`config.mk`:
```
export PLATFORM = ihp-sg13g2
export DESIGN_NAME = booth_bist
export DESIGN_NICKNAME = d
export VERILOG_FILES = /design/src/rtl/booth_bist.sv
export SDC_FILE = /design/constraint.sdc
export NUM_CORES = 1
export LEC_CHECK = 0
export ABC_AREA = 1
export BUFFER_PORTS_ARGS = -buffer_cell sg13g2_buf_2
export CORE_MARGIN = 24
export CORE_UTILIZATION = 45
export DETAILED_ROUTE_END_ITERATION = 10
export HOLD_SLACK_MARGIN = 0.03
export PLACE_DENSITY = 0.66
export RECOVER_POWER = 50
export SLEW_MARGIN = 20
export SYNTH_ARGS = -nofsm -noshare
export SYNTH_HDL_FRONTEND = slang
export SYNTH_SLANG_ARGS = --single-unit
```
`constraint.sdc`:
```
create_clock -name clk -period 1.4 [get_ports clk]
set_input_delay 0.07 -clock clk [delete_from_list [all_inputs] [get_ports clk]]
set_output_delay 0.07 -clock clk [all_outputs]
set_load 0.02 [all_outputs]
```
`src/rtl/booth_bist.sv`:
```
// booth_bist: signed 4x4 radix-2 Booth sequential multiplier with optional built-in self-test.
// Self-test logic and vector table are built only when BOOTH_BIST_SELFTEST_EN is defined.
module booth_bist (
  input  logic       clk,
  input  logic       rst,
  input  logic [3:0] a,
  input  logic [3:0] b,
  input  logic       start,
  input  logic       test,
  output logic [7:0] product,
  output logic       busy,
  output logic       pass
);
`ifdef BOOTH_BIST_SELFTEST_EN
  typedef enum logic [1:0] {IDLE, MUL, BIST_RUN, BIST_DONE} state_t;
`else
  typedef enum logic [1:0] {IDLE, MUL} state_t;
`endif
  state_t      r_state;
  logic [4:0]  r_m;
  logic [4:0]  r_acc;
  logic [3:0]  r_q;
  logic        r_qm1;
  logic [1:0]  r_cnt;
  logic [7:0]  r_prod;
  logic        r_busy;
  logic [4:0]  w_sum;
  logic [4:0]  w_acc;
  logic [3:0]  w_q;
  logic [7:0]  w_res;
  assign w_sum = (r_q[0] & ~r_qm1) ? r_acc - r_m :
                 (~r_q[0] & r_qm1) ? r_acc + r_m : r_acc;
  // Arithmetic right shift of {A,Q,Q-1}; Q-1 takes the old Q[0]
  assign w_acc = {w_sum[4], w_sum[4:1]};
  assign w_q   = {w_sum[0], r_q[3:1]};
  assign w_res = {w_acc[3:0], w_q};
  assign product = r_prod;
  assign busy    = r_busy;
`ifdef BOOTH_BIST_SELFTEST_EN
  logic [2:0]  r_idx;
  logic        r_err;
  logic        r_pass;
  logic        r_load;
  logic [3:0]  w_ta;
  logic [3:0]  w_tb;
  logic [7:0]  w_ref;
  logic        w_bad;
  always_comb begin
    w_ta = 4'b0000;
    w_tb = 4'b0000;
    case (r_idx)
      3'd0: begin w_ta = 4'b0011; w_tb = 4'b0101; end
      3'd1: begin w_ta = 4'b1000; w_tb = 4'b1000; end
      3'd2: begin w_ta = 4'b0111; w_tb = 4'b1000; end
      3'd3: begin w_ta = 4'b1111; w_tb = 4'b1111; end
      3'd4: begin w_ta = 4'b0000; w_tb = 4'b1011; end
      3'd5: begin w_ta = 4'b0111; w_tb = 4'b0111; end
      3'd6: begin w_ta = 4'b0101; w_tb = 4'b1101; end
      default: begin w_ta = 4'b1110; w_tb = 4'b0010; end
    endcase
  end
  // Low 8 bits of an 8x8 product of sign-extended operands equal the signed product
  assign w_ref = {{4{w_ta[3]}}, w_ta} * {{4{w_tb[3]}}, w_tb};
  assign w_bad = w_res != w_ref;
  assign pass  = r_pass;
`else
  logic w_unused;
  assign w_unused = test;
  assign pass     = 1'b0;
`endif
  always_ff @(posedge clk) begin
    if (rst) begin
      r_state <= IDLE;
      r_m     <= '0;
      r_acc   <= '0;
      r_q     <= '0;
      r_qm1   <= 1'b0;
      r_cnt   <= '0;
      r_prod  <= '0;
      r_busy  <= 1'b0;
`ifdef BOOTH_BIST_SELFTEST_EN
      r_idx   <= '0;
      r_err   <= 1'b0;
      r_pass  <= 1'b0;
      r_load  <= 1'b0;
`endif
    end else begin
      case (r_state)
        IDLE: begin
`ifdef BOOTH_BIST_SELFTEST_EN
          if (test) begin
            r_state <= BIST_RUN;
            r_idx   <= '0;
            r_err   <= 1'b0;
            r_load  <= 1'b1;
            r_busy  <= 1'b1;
          end else
`endif
          if (start) begin
            r_state <= MUL;
            r_m     <= {a[3], a};
            r_acc   <= '0;
            r_q     <= b;
            r_qm1   <= 1'b0;
            r_cnt   <= '0;
            r_busy  <= 1'b1;
          end
        end
        MUL: begin
          r_acc <= w_acc;
          r_q   <= w_q;
          r_qm1 <= r_q[0];
          r_cnt <= r_cnt + 2'd1;
          if (r_cnt == 2'd3) begin
            r_prod  <= w_res;
            r_busy  <= 1'b0;
            r_state <= IDLE;
          end
        end
`ifdef BOOTH_BIST_SELFTEST_EN
        BIST_RUN: begin
          if (!test) begin
            r_state <= IDLE;
            r_busy  <= 1'b0;
            r_pass  <= 1'b0;
          end else if (r_load) begin
            r_m    <= {w_ta[3], w_ta};
            r_acc  <= '0;
            r_q    <= w_tb;
            r_qm1  <= 1'b0;
            r_cnt  <= '0;
            r_load <= 1'b0;
          end else begin
            r_acc <= w_acc;
            r_q   <= w_q;
            r_qm1 <= r_q[0];
            r_cnt <= r_cnt + 2'd1;
            if (r_cnt == 2'd3) begin
              r_prod <= w_res;
              r_err  <= r_err | w_bad;
              r_idx  <= r_idx + 3'd1;
              r_load <= 1'b1;
              if (r_idx == 3'd7) begin
                r_state <= BIST_DONE;
                r_busy  <= 1'b0;
                r_pass  <= ~(r_err | w_bad);
              end
            end
          end
        end
        BIST_DONE: begin
          if (!test) begin
            r_state <= IDLE;
            r_pass  <= 1'b0;
          end
        end
`endif
        default: r_state <= IDLE;
      endcase
    end
  end
endmodule

```
Word level (Yosys, flattened, before mapping)
Cells that the tools add are included.
{"block": "op_classes", "addsub": 3, "n_mul": 0, "n_div": 0, "magnitude_cmp": 0, "n_eq_ne": 4, "shift": 0, "muxes": 16, "bitwise": 4, "reduce_logical": 7}
{"op": "$mux W5", "n": 3}
{"op": "$pmux W5 S2", "n": 1}
{"op": "$pmux W2 S2", "n": 2}
{"op": "$pmux W4 S2", "n": 1}
{"op": "$reduce_and A2 Y1", "n": 4}
{"op": "$mux W2", "n": 3}
{"op": "$add A5 B5 Y5", "n": 1}
{"op": "$sub A5 B5 Y5", "n": 1}
{"op": "$mux W4", "n": 1}
{"op": "$ne A2 B2 Y1 const B", "n": 2}
{"op": "$pmux W1 S2", "n": 2}
{"op": "$mux W1", "n": 3}
{"op": "$reduce_and A3 Y1", "n": 1}
{"op": "$add A2 B1 Y2 const B", "n": 1}
{"op": "$and A1 B1 Y1", "n": 2}
{"op": "$eq A2 B1 Y1 const B", "n": 1}
{"op": "$eq A2 B2 Y1 const B", "n": 1}
{"op": "$logic_not A2 Y1", "n": 1}
{"op": "$not A1 Y1", "n": 2}
{"op": "$reduce_bool A2 Y1", "n": 1}
{"block": "totals", "reg_bits": 27, "latch_bits": 0, "ramBits": 0, "romBits": 0, "inputBits": 12, "out_inout_bits": 10, "wordCells": 42, "n_memories": 0}

Depth between registers and ports, before layout
Gate-level depths: netlist of run 1.
{"block": "depth", "depth_word": 5, "ltp_mapped": 11, "depth_no_buf": 11}

Worst setup path after synthesis of run 1
OpenSTA, ideal clock, no wires.
{"block": "synth_timing", "path_kind": "reg-to-reg", "startpoint": "register r_m[1]", "endpoint": "register r_acc[2]", "setup_ps": 122, "arrival_ps": 818, "t_required_ps": 1278, "path_slack_ps": 460, "stages_incl_launch_ff": 10, "path_buffers": 0, "synth_period_minus_slack_ps": 940, "path_cell_list": "dfrbpq_1 -> xor2_1 -> nand2b_2 -> nand2_2 -> nand2b_2 -> nand3_1 -> nand3_1 -> nand2_2 -> nand2_2 -> a21oi_2"}
{"block": "synth_via", "elab_chain_len": 4, "elab_cells_between_ends": 5, "cone_classes": "2 x add/sub; 3 x mux"}
{"element": "from (decl)", "line_no": "20", "source": "logic [4:0] r_m;"}
{"element": "from (signal assigned)", "line_no": "101", "source": "r_m <= {a[3], a};"}
{"element": "$add A5 B5 Y5", "line_no": "32", "source": "(~r_q[0] & r_qm1) ? r_acc + r_m : r_acc;"}
{"element": "$mux W5", "line_no": "32"}
{"element": "$mux W5 (*)", "line_no": "31", "source": "assign w_sum = (r_q[0] & ~r_qm1) ? r_acc - r_m :"}
{"element": "$pmux W5 S2 (*)", "line_no": "88", "source": "case (r_state)"}
{"element": "to (signal assigned)", "line_no": "110", "source": "r_acc <= w_acc;"}
{"element": "to (decl)", "line_no": "21", "source": "logic [4:0] r_acc;"}
Mark *: on every way between the ends. The rest lies on a longest branch, timed or not.
A chain may end at the register's enable or synchronous reset.

Worst setup path after layout of run 1
{"block": "layout_timing", "startpoint": "register r_m[1]", "endpoint": "register r_prod[6] (netlist: product[6])"}
{"block": "layout_via", "elab_chain_len": 3, "elab_cells_between_ends": 4, "cone_classes": "2 x add/sub; 2 x mux"}
{"element": "$add A5 B5 Y5", "line_no": "32"}
{"element": "$mux W5", "line_no": "32"}
{"element": "$mux W5 (*)", "line_no": "31"}
{"element": "to (signal assigned)", "line_no": "115", "source": "r_prod <= w_res;"}
{"element": "to (decl)", "line_no": "25", "source": "logic [7:0] r_prod;"}
Marks and branches as above.

==> results of run 1 <==
## cell families (layout without fill, tap and decap cells)
logic type	after synthesis	after routing	synth area share, %
buffers and inverters	32	59	8.16
AND/OR/NAND/NOR	65	65	22.6
flip-flops	24	24	49.4
XOR/XNOR	5	5	3.05
other	2	25	0.610
AO/OA/AOI/OAI	39	39	16.2
## Yosys cell counts
cell | instances | area (um2)
o21ai_1 | 13 | 118
buf_4 | 1 | 14.5
buf_2 | 1 | 9.07
nand2b_1 | 1 | 9.07
buf_1 | 1 | 7.26
nand2_1 | 34 | 247
a21o_1 | 1 | 12.7
a21oi_2 | 2 | 29.0
xnor2_1 | 4 | 58.1
nor3_2 | 1 | 16.3
inv_1 | 28 | 152
nor3_1 | 1 | 9.07
nor2_1 | 10 | 72.6
tielo | 1 | 7.26
nand3_1 | 9 | 81.6
nand2b_2 | 2 | 29.0
a221oi_1 | 1 | 14.5
xor2_1 | 1 | 14.5
nand2_2 | 4 | 43.5
nor2_2 | 2 | 21.8
a21oi_1 | 16 | 145
tiehi | 1 | 7.26
inv_4 | 1 | 10.9
dfrbpq_1 | 24 | 1180
a22oi_1 | 6 | 65.1
nor2b_1 | 1 | 9.07
## power breakdown
group | switching (uW) | internal, uW
registers | 13.2 | 954
clock network | 136 | 132
logic | 76.3 | 43.7
## state kept, by name, summed over array words and instances (netlist names)
name     flops
busy         1
product      8
r_acc        4
r_cnt        2
r_m          4
r_q          4
r_qm1        1
## stage by stage
step / power [uW] / instance area (um2) / worst slack [ns] / hold slack, ns / instances
2_1_floorplan: 1060 / 2550 / 0.460 / 0.183 / 190
3_3_place_gp: 1090 / 2730 / 0.367 / 0.256 / 212
3_5_place_dp: 1100 / 2730 / 0.330 / 0.256 / 212
4_1_cts: 1360 / 2810 / 0.312 / 0.0532 / 217
5_1_grt: 1410 / 2790 / 0.180 / 0.0585 / 217
6_report: 1350 / 2790 / 0.316 / 0.0598 / 217
## routing by layer
metal   track usage [%]  up-vias  share of wire, %
Metal1                -      629                 -
Metal2             10.4      456                57
Metal3             6.62       12                42
Metal4                0        0               1.4
Metal5                0        -                 0
## worst max-delay path, cell delays in order (launching register included)
cell and delay, ns:
dfrbpq_1 0.23, xor2_1 0.19, nand2b_2 0.10, nand2_2 0.04, nand2b_2 0.07, nand2_1 0.05, nand2_1 0.06, nand3_1 0.06
nand2_2 0.07, nand2_1 0.05, o21ai_1 0.04
## area by class of cell
type                       count  area share [%]
tie                           25            6.51
multi-input combinational    109            35.7
clock buffer                   5            2.60
timing repair buffer          25            7.16
sequential                    24            42.2
inverter                      29            5.86
## worst max path at each step
stage               startpoint          to  slack [ns]  cells past startpoint
finish                  r_m[1]  product[6]        0.32                     10
global route            r_m[1]    r_acc[0]        0.18                      7
CTS                     r_m[1]  product[6]        0.31                      9
detailed placement      r_m[1]  product[6]        0.33                     10
global placement        r_q[0]    r_acc[0]        0.37                      6
floorplan               r_m[1]    r_acc[2]        0.46                      9
==> results.ini, run 1 <==
[final_layout]
final_common_cell=nand2_1
nFillCells=282
seqCellArea_um2=1180
syn_to_final_growth_pct=17.1
drive_gt1_share_pct=12.4
num_antenna_cells=0
final_core_util_pct=56.5
most-common-layout-cells=nand2_1, inv_1, dfrbpq_1, tiehi, a21oi_1
multi_input_area_um2=996
final_nets=231

[global_route]
grt_overflow=0
antenna_found_initial=0
grt_use_total_pct=4.14
grt_pass1_vias=1166
grt_pass1_wl_um=6720
grt_max_degree=9

[routing]
postRouteAntennaNets=0
via_count=1097
wl_metal3_um=1680
drt-wirelength-per-cell_um=18.4
wl_metal2_um=2260
wl_metal4_um=54
first_pass_iters=4
drc=0
via_per_inst=5.06
first_iter_violations=46
routed_wl_um=3990

[clocking]
ctsRootBufferMaster=buf_4
htree_levels=2
cts_tree=done
postCtsSetupBuffers=0
cts-hold-fix-buffers=0
cts_num_sinks=24
clkTransAtPathRegs_ns=0.04
insertion_delay_ns=0.19
cts_resized=0
cts_inserted_buffers=5
cts_buffer_depth=2

[sta]
tightest_slew_ns=0.299
period_minus_slack_ns=1.08
clock_skew_ns=0.00355
setup_tns_ns=0
post-route-period-util_pct=77.4
drv_fanout=0
timing.fmax_mhz=922
final-hold-violation-count=0
relSlewSlack_pct=88.1
slew_violations=0
setup_violations=0
rsz0062_at_grt=false

[synthesis]
syn_inst=167
syn_area_per_cell_um2=14.3
ys.warnings.count=1
ys_ff_latch=24
syn_area_um2=2380
yosysSeqAreaShare_pct=49.4
synth_cell_types=26

[power]
ir_drop_mv=6.72
power_density_nw_per_um2=486
power_leakage_uw=0.144

[worst_hold_path]
hp-start=b[2]
min_path_cells=3
worstHoldEndpoint=r_q[2]
min_path_type=in -> reg

[setup_path]
critPathLaunchType=flop
r2r-start=r_m[1]
r2r_cells=10
critical_path_peak_fanout=5
crit_type=reg -> reg
worst_setup_path_end_kind=flop
rr_endpoint=product[6]
crit_required_ns=1.47
regToRegSetupSlack_ns=0.32
cp.arrival_ns=1.15

[status]
status=finished clean

[die]
std_cell_rows=18
die_area_um2=14600
core_um2=4930
start_util_pct=48.3
taps=0
ios=22
fp.dieH_um=121
die_x_um=121

[place]
gp_congestion=0.494
io_buffers=19
hpwl_um=3310

[run]
maxCapViolations=0

Note: power is estimated with default switching activity, not from simulation.
==> run 2: changes to the inputs <==
==> constraint.sdc (replaced) <==
create_clock -name clk -period 1.1 [get_ports clk]
set_input_delay 0.055 -clock clk [delete_from_list [all_inputs] [get_ports clk]]
set_output_delay 0.055 -clock clk [all_outputs]
set_load 0.02 [all_outputs]
==> run 2 against run 1 <==
Compared with the run above: cell count grew 4.1%; first-iteration DRC count grew to 2.9 times the previous value; largest power group unchanged; highest routed layer unchanged; critical path depth shrank 2; clock power grew 25%; flip-flop and latch count is the same; worst setup slack lost 0.27 ns; non-clock buffer count grew 9; cell area grew 3.8%.
==> results.ini, run 2 (synthesis results as in run 1) <==
[final_layout]
drive_gt1_share_pct=18.6
final_common_cell=nand2_1
most-common-layout-cells=nand2_1, inv_1, tiehi
final_core_util_pct=58.7
syn_to_final_growth_pct=21.6
largest_register_ffs=8
nFillCells=296
final_nets=240
num_antenna_cells=0
fin_cells=226

[clocking]
clkTransAtPathRegs_ns=0.04
ctsRootBufferMaster=buf_4
cts_num_sinks=24
htree_levels=2
cts_tree=done
cts-hold-fix-buffers=0
cts_inserted_buffers=5
insertion_delay_ns=0.19
cts_buffer_depth=2

[die]
die_x_um=121
taps=0
ios=22
core_um2=4930
std_cell_rows=18
start_util_pct=48.3
fp.dieH_um=121
die_area_um2=14600

[routing]
wl_metal3_um=1780
routed_wl_um=4260
wl_metal4_um=150
drt-wirelength-per-cell_um=18.9
via_per_inst=5.19
first_iter_violations=133
postRouteAntennaNets=0
via_count=1174
drc=0
first_pass_iters=4
wl_metal2_um=2330

[global_route]
grt_pass1_wl_um=6900
grt_overflow=0
grt_use_total_pct=4.26
grt_pass1_vias=1215
grt_max_degree=9
antenna_found_initial=0

[sta]
relSlewSlack_pct=87.3
setup_slack_ns=0.0484
drv_fanout=0
period_minus_slack_ns=1.05
post-route-period-util_pct=95.6
timing.fmax_mhz=951
tightest_slew_ns=0.319
rsz0062_at_grt=true
setup_violations=0
final-hold-violation-count=0
clock_skew_ns=0.00386
slew_violations=0

[setup_path]
cp.arrival_ns=1.11
worst_setup_path_end_kind=flop
cp_slowest_cell=dfrbpq_2
critPathTopFamily=compound AO/OA/AOI/OAI gates
path_common_cell=nand2_1
critPathLaunchType=flop
critical_path_peak_fanout=5
r2r_cells=8
r2r-start=r_m[1]
critPathMaxStageDelay_ns=0.21
crit_required_ns=1.16
regToRegSetupSlack_ns=0.05
critPathBufInv=2
crit_path_cell_trace=xor2_1, inv_1, nand2_1, nand2_1, a221oi_1, buf_1, nand2_2, o21ai_1
crit_type=reg -> reg
rr_endpoint=product[4]

[worst_hold_path]
min_path_cells=3
min_path_type=in -> reg
hp-start=b[0]
worstHoldEndpoint=r_q[0]

[power]
power_uw=1740
power_density_nw_per_um2=602
ir_drop_mv=7.22
power_leakage_uw=0.134

[run]
maxCapViolations=0

[place]
place_worst_setup_slack_ns=0.0311
io_buffers=19
gp_congestion=0.493
hpwl_um=3430
dp_cells=214

[status]
status=finished clean

## run 2: cell type report
type / count / area [um2] / area share (%)
Tie cell: 25 / 181 / 6.27
Clock buffer: 5 / 72.6 / 2.51
Sequential cell: 24 / 1180 / 40.9
Multi-Input combinational cell: 109 / 1020 / 35.3
Inverter: 29 / 165 / 5.70
Timing Repair Buffer: 34 / 270 / 9.34
## run 2: tightest hold or removal path: stages
cell and delay (ns):
buf_2 0.06, nand2_1 0.04, a21oi_1 0.05
## run 2: worst max path at each step
stage	startpoint	to	slack [ns]	cells past startpoint
after floorplan	r_m[1]	r_acc[2]	0.16	9
after global placement	r_m[1]	r_acc[2]	0.08	9
after detailed placement	r_m[1]	r_acc[2]	0.03	9
after CTS	r_m[1]	r_acc[2]	0.007	9
after global routing	r_m[1]	product[4]	-0.05	8
final	r_m[1]	product[4]	0.05	8
## run 2: timing repair
action                                  in CTS  in global routing
endpoints found under the setup margin       0                  7
setup buffers                                0                  7
resized for setup                            0                 12
## run 2: layer usage
| layer | vias up | part of all wire [%] | GRT usage [%] |
|---|---|---|---|
| Metal1 | 648 | - | - |
| Metal2 | 497 | 55 | 10.9 |
| Metal3 | 29 | 42 | 6.65 |
| Metal4 | 0 | 3.5 | 0 |
| Metal5 | - | 0 | 0 |
## run 2: report_power, final
part           internal (uW)  switching [uW]  total [uW]
registers               1220            16.6        1230
logic                   66.3             107         174
clock network            167             168         336
total                   1450             292        1740
## run 2: through the flow
stage / hold slack (ns) / setup TNS, ns / cell area, um2
after floorplan: 0.168 / 0 / 2550
after global placement: 0.230 / 0 / 2750
after detailed placement: 0.240 / 0 / 2750
after CTS: 0.0386 / 0 / 2820
after global routing: 0.0418 / -0.210 / 2900
final: 0.0499 / 0 / 2900
==> run 3: changes to the inputs <==
--- a/config.mk
+++ b/config.mk
@@ -9,6 +9,7 @@
 export BUFFER_PORTS_ARGS = -buffer_cell sg13g2_buf_2
 export CORE_MARGIN = 24
 export CORE_UTILIZATION = 45
+export CTS_BUF_LIST = sg13g2_buf_16
 export DETAILED_ROUTE_END_ITERATION = 10
 export HOLD_SLACK_MARGIN = 0.03
 export PLACE_DENSITY = 0.66
==> run 3 against run 2 <==
Compared with the run above: critical path depth stayed put; first-iteration DRC count is 4.5% lower; hold slack better by 0.056 ns; routed wire length is 3.3% higher; sequential power hardly changed; global-route usage is 0.11 points higher.
==> results.ini, run 3 (synthesis results as in run 1) <==
[routing]
postRouteAntennaNets=0
drc=0
routed_wl_um=4400
drt-wirelength-per-cell_um=19.3
first_pass_iters=4
via_per_inst=5.17
via_count=1178
first_iter_violations=127

[sta]
period_minus_slack_ns=1.06
setup_tns_ns=0
relSlewSlack_pct=87.3
rsz0062_at_grt=true
final-hold-violation-count=0
timing.fmax_mhz=942
drv_fanout=0
clock_skew_ns=0.00154
slew_violations=0
setup_slack_ns=0.0387
holdWs_ns=0.106
setup_violations=0
tightest_slew_ns=0.320
post-route-period-util_pct=96.5

[clocking]
cts_num_sinks=24
ctsRootBufferMaster=buf_16
htree_levels=2
cts_buffer_depth=2
insertion_delay_ns=0.13
clkTransAtPathRegs_ns=0.02
cts_tree=done
cts-hold-fix-buffers=0
cts_inserted_buffers=5

[power]
p_sw_share_pct=15.9
power_density_nw_per_um2=759
power_leakage_uw=0.130
pwr-share-clk_pct=39.0
combPwrFrac_pct=7.5
ir_drop_mv=7.67
cell_internal_pwr_uw=1950
switching_power_uw=368
p_seq_share_pct=53.5

[setup_path]
cp.arrival_ns=1.07
critPathBufInv=2
worst_setup_path_end_kind=flop
crit_type=reg -> reg
critPathMaxStageDelay_ns=0.20
critical_path_peak_fanout=5
path_common_cell=nand2_1
crit_required_ns=1.10
crit_path_cell_trace=xor2_1, inv_1, nand2_1, nand2_1, a221oi_1, buf_1, nand2_2, o21ai_1
cp_slowest_cell=dfrbpq_2
critPathTopFamily=compound AO/OA/AOI/OAI gates
critPathLaunchType=flop

[global_route]
grt_pass1_vias=1210
antenna_found_initial=0
grt_overflow=0
grt_pass1_wl_um=7010
grt_max_degree=9
grt_use_total_pct=4.38

[place]
hpwl_um=3430
io_buffers=19
gp_congestion=0.493
place_worst_setup_slack_ns=0.0311
post_dp_cell_area_um2=2750

[final_layout]
final_area_um2=3050
syn_to_final_growth_pct=28.2
final_common_cell=nand2_1
final_nets=242
drive_gt1_share_pct=17.1
largest_register_ffs=8
most-common-layout-cells=nand2_1, inv_1, tiehi, buf_1, dfrbpq_1
num_antenna_cells=0

[worst_hold_path]
min_path_type=in -> reg

[die]
core_um2=4930
std_cell_rows=18
start_util_pct=48.3
taps=0
ios=22
die_area_um2=14600
fp.dieH_um=121
die_x_um=121

[run]
maxCapViolations=0

[status]
status=finished clean

run 3: cell count changes in the layout (fill, tap and decap cells not counted):
cell	change
buf_16	+5
buf_4	-5
buf_1	+3
nand2_1	+2
nand2_2	-2
a21oi_1	+1
a21oi_2	-1
buf_2	-1
inv_1	-1
inv_2	+1
run 3: power by group through the flow:
| stage | Sequential (uW) | Clock [uW] | Combinational (uW) |
|---|---|---|---|
| finish | 1240 | 904 | 173 |
| global route | 1240 | 960 | 196 |
| CTS | 1240 | 923 | 157 |
| detailed placement | 1250 | 0 | 156 |
| global placement | 1240 | 0 | 150 |
| floorplan | 1240 | 0 | 111 |
run 3: path summary, 6_finish.rpt:
kind         startpoint    endpoint  slack, ns  cells after the start
min reg2reg  product[6]  product[6]       0.29                      2
max reg2reg      r_m[1]  product[4]       0.04                      8
max              r_m[1]  product[4]       0.04                      8
min                b[0]      r_q[0]       0.11                      3
run 3: final cells by class:
cell class / instances / area, um2
multi-input combinational: 109 / 1010
sequential: 24 / 1180
fill: 282 / 1880
inverter: 29 / 167
tie: 25 / 181
clock buffer: 5 / 227
timing repair buffer: 36 / 283
run 3: layer usage:
metal,vias up,track usage (%),wire (um)
Metal1,653,-,-
Metal2,491,11.5,2440
Metal5,-,0,0
Metal3,34,6.57,1760
Metal4,0,0.0653,195
run 3: worst min-delay path, delay by kind of cell:
kind                   cells  cell delay [ns]
AO/OA/AOI/OAI              1             0.05
buffers and inverters      1             0.06
AND/OR/NAND/NOR            1             0.04
run 3: what timing repair did:
action                                  4_1_cts  5_1_grt
resized for setup                             0       10
setup buffers                                 0        9
endpoints found under the setup margin        0        7
run 3: metrics by stage:
stage	cells	util, %	power, uW
after floorplan	190	-	1350
after global placement	214	55.8	1390
after detailed placement	214	55.8	1400
after CTS	219	60.4	2320
after global routing	228	61.9	2400
final	228	61.9	2320
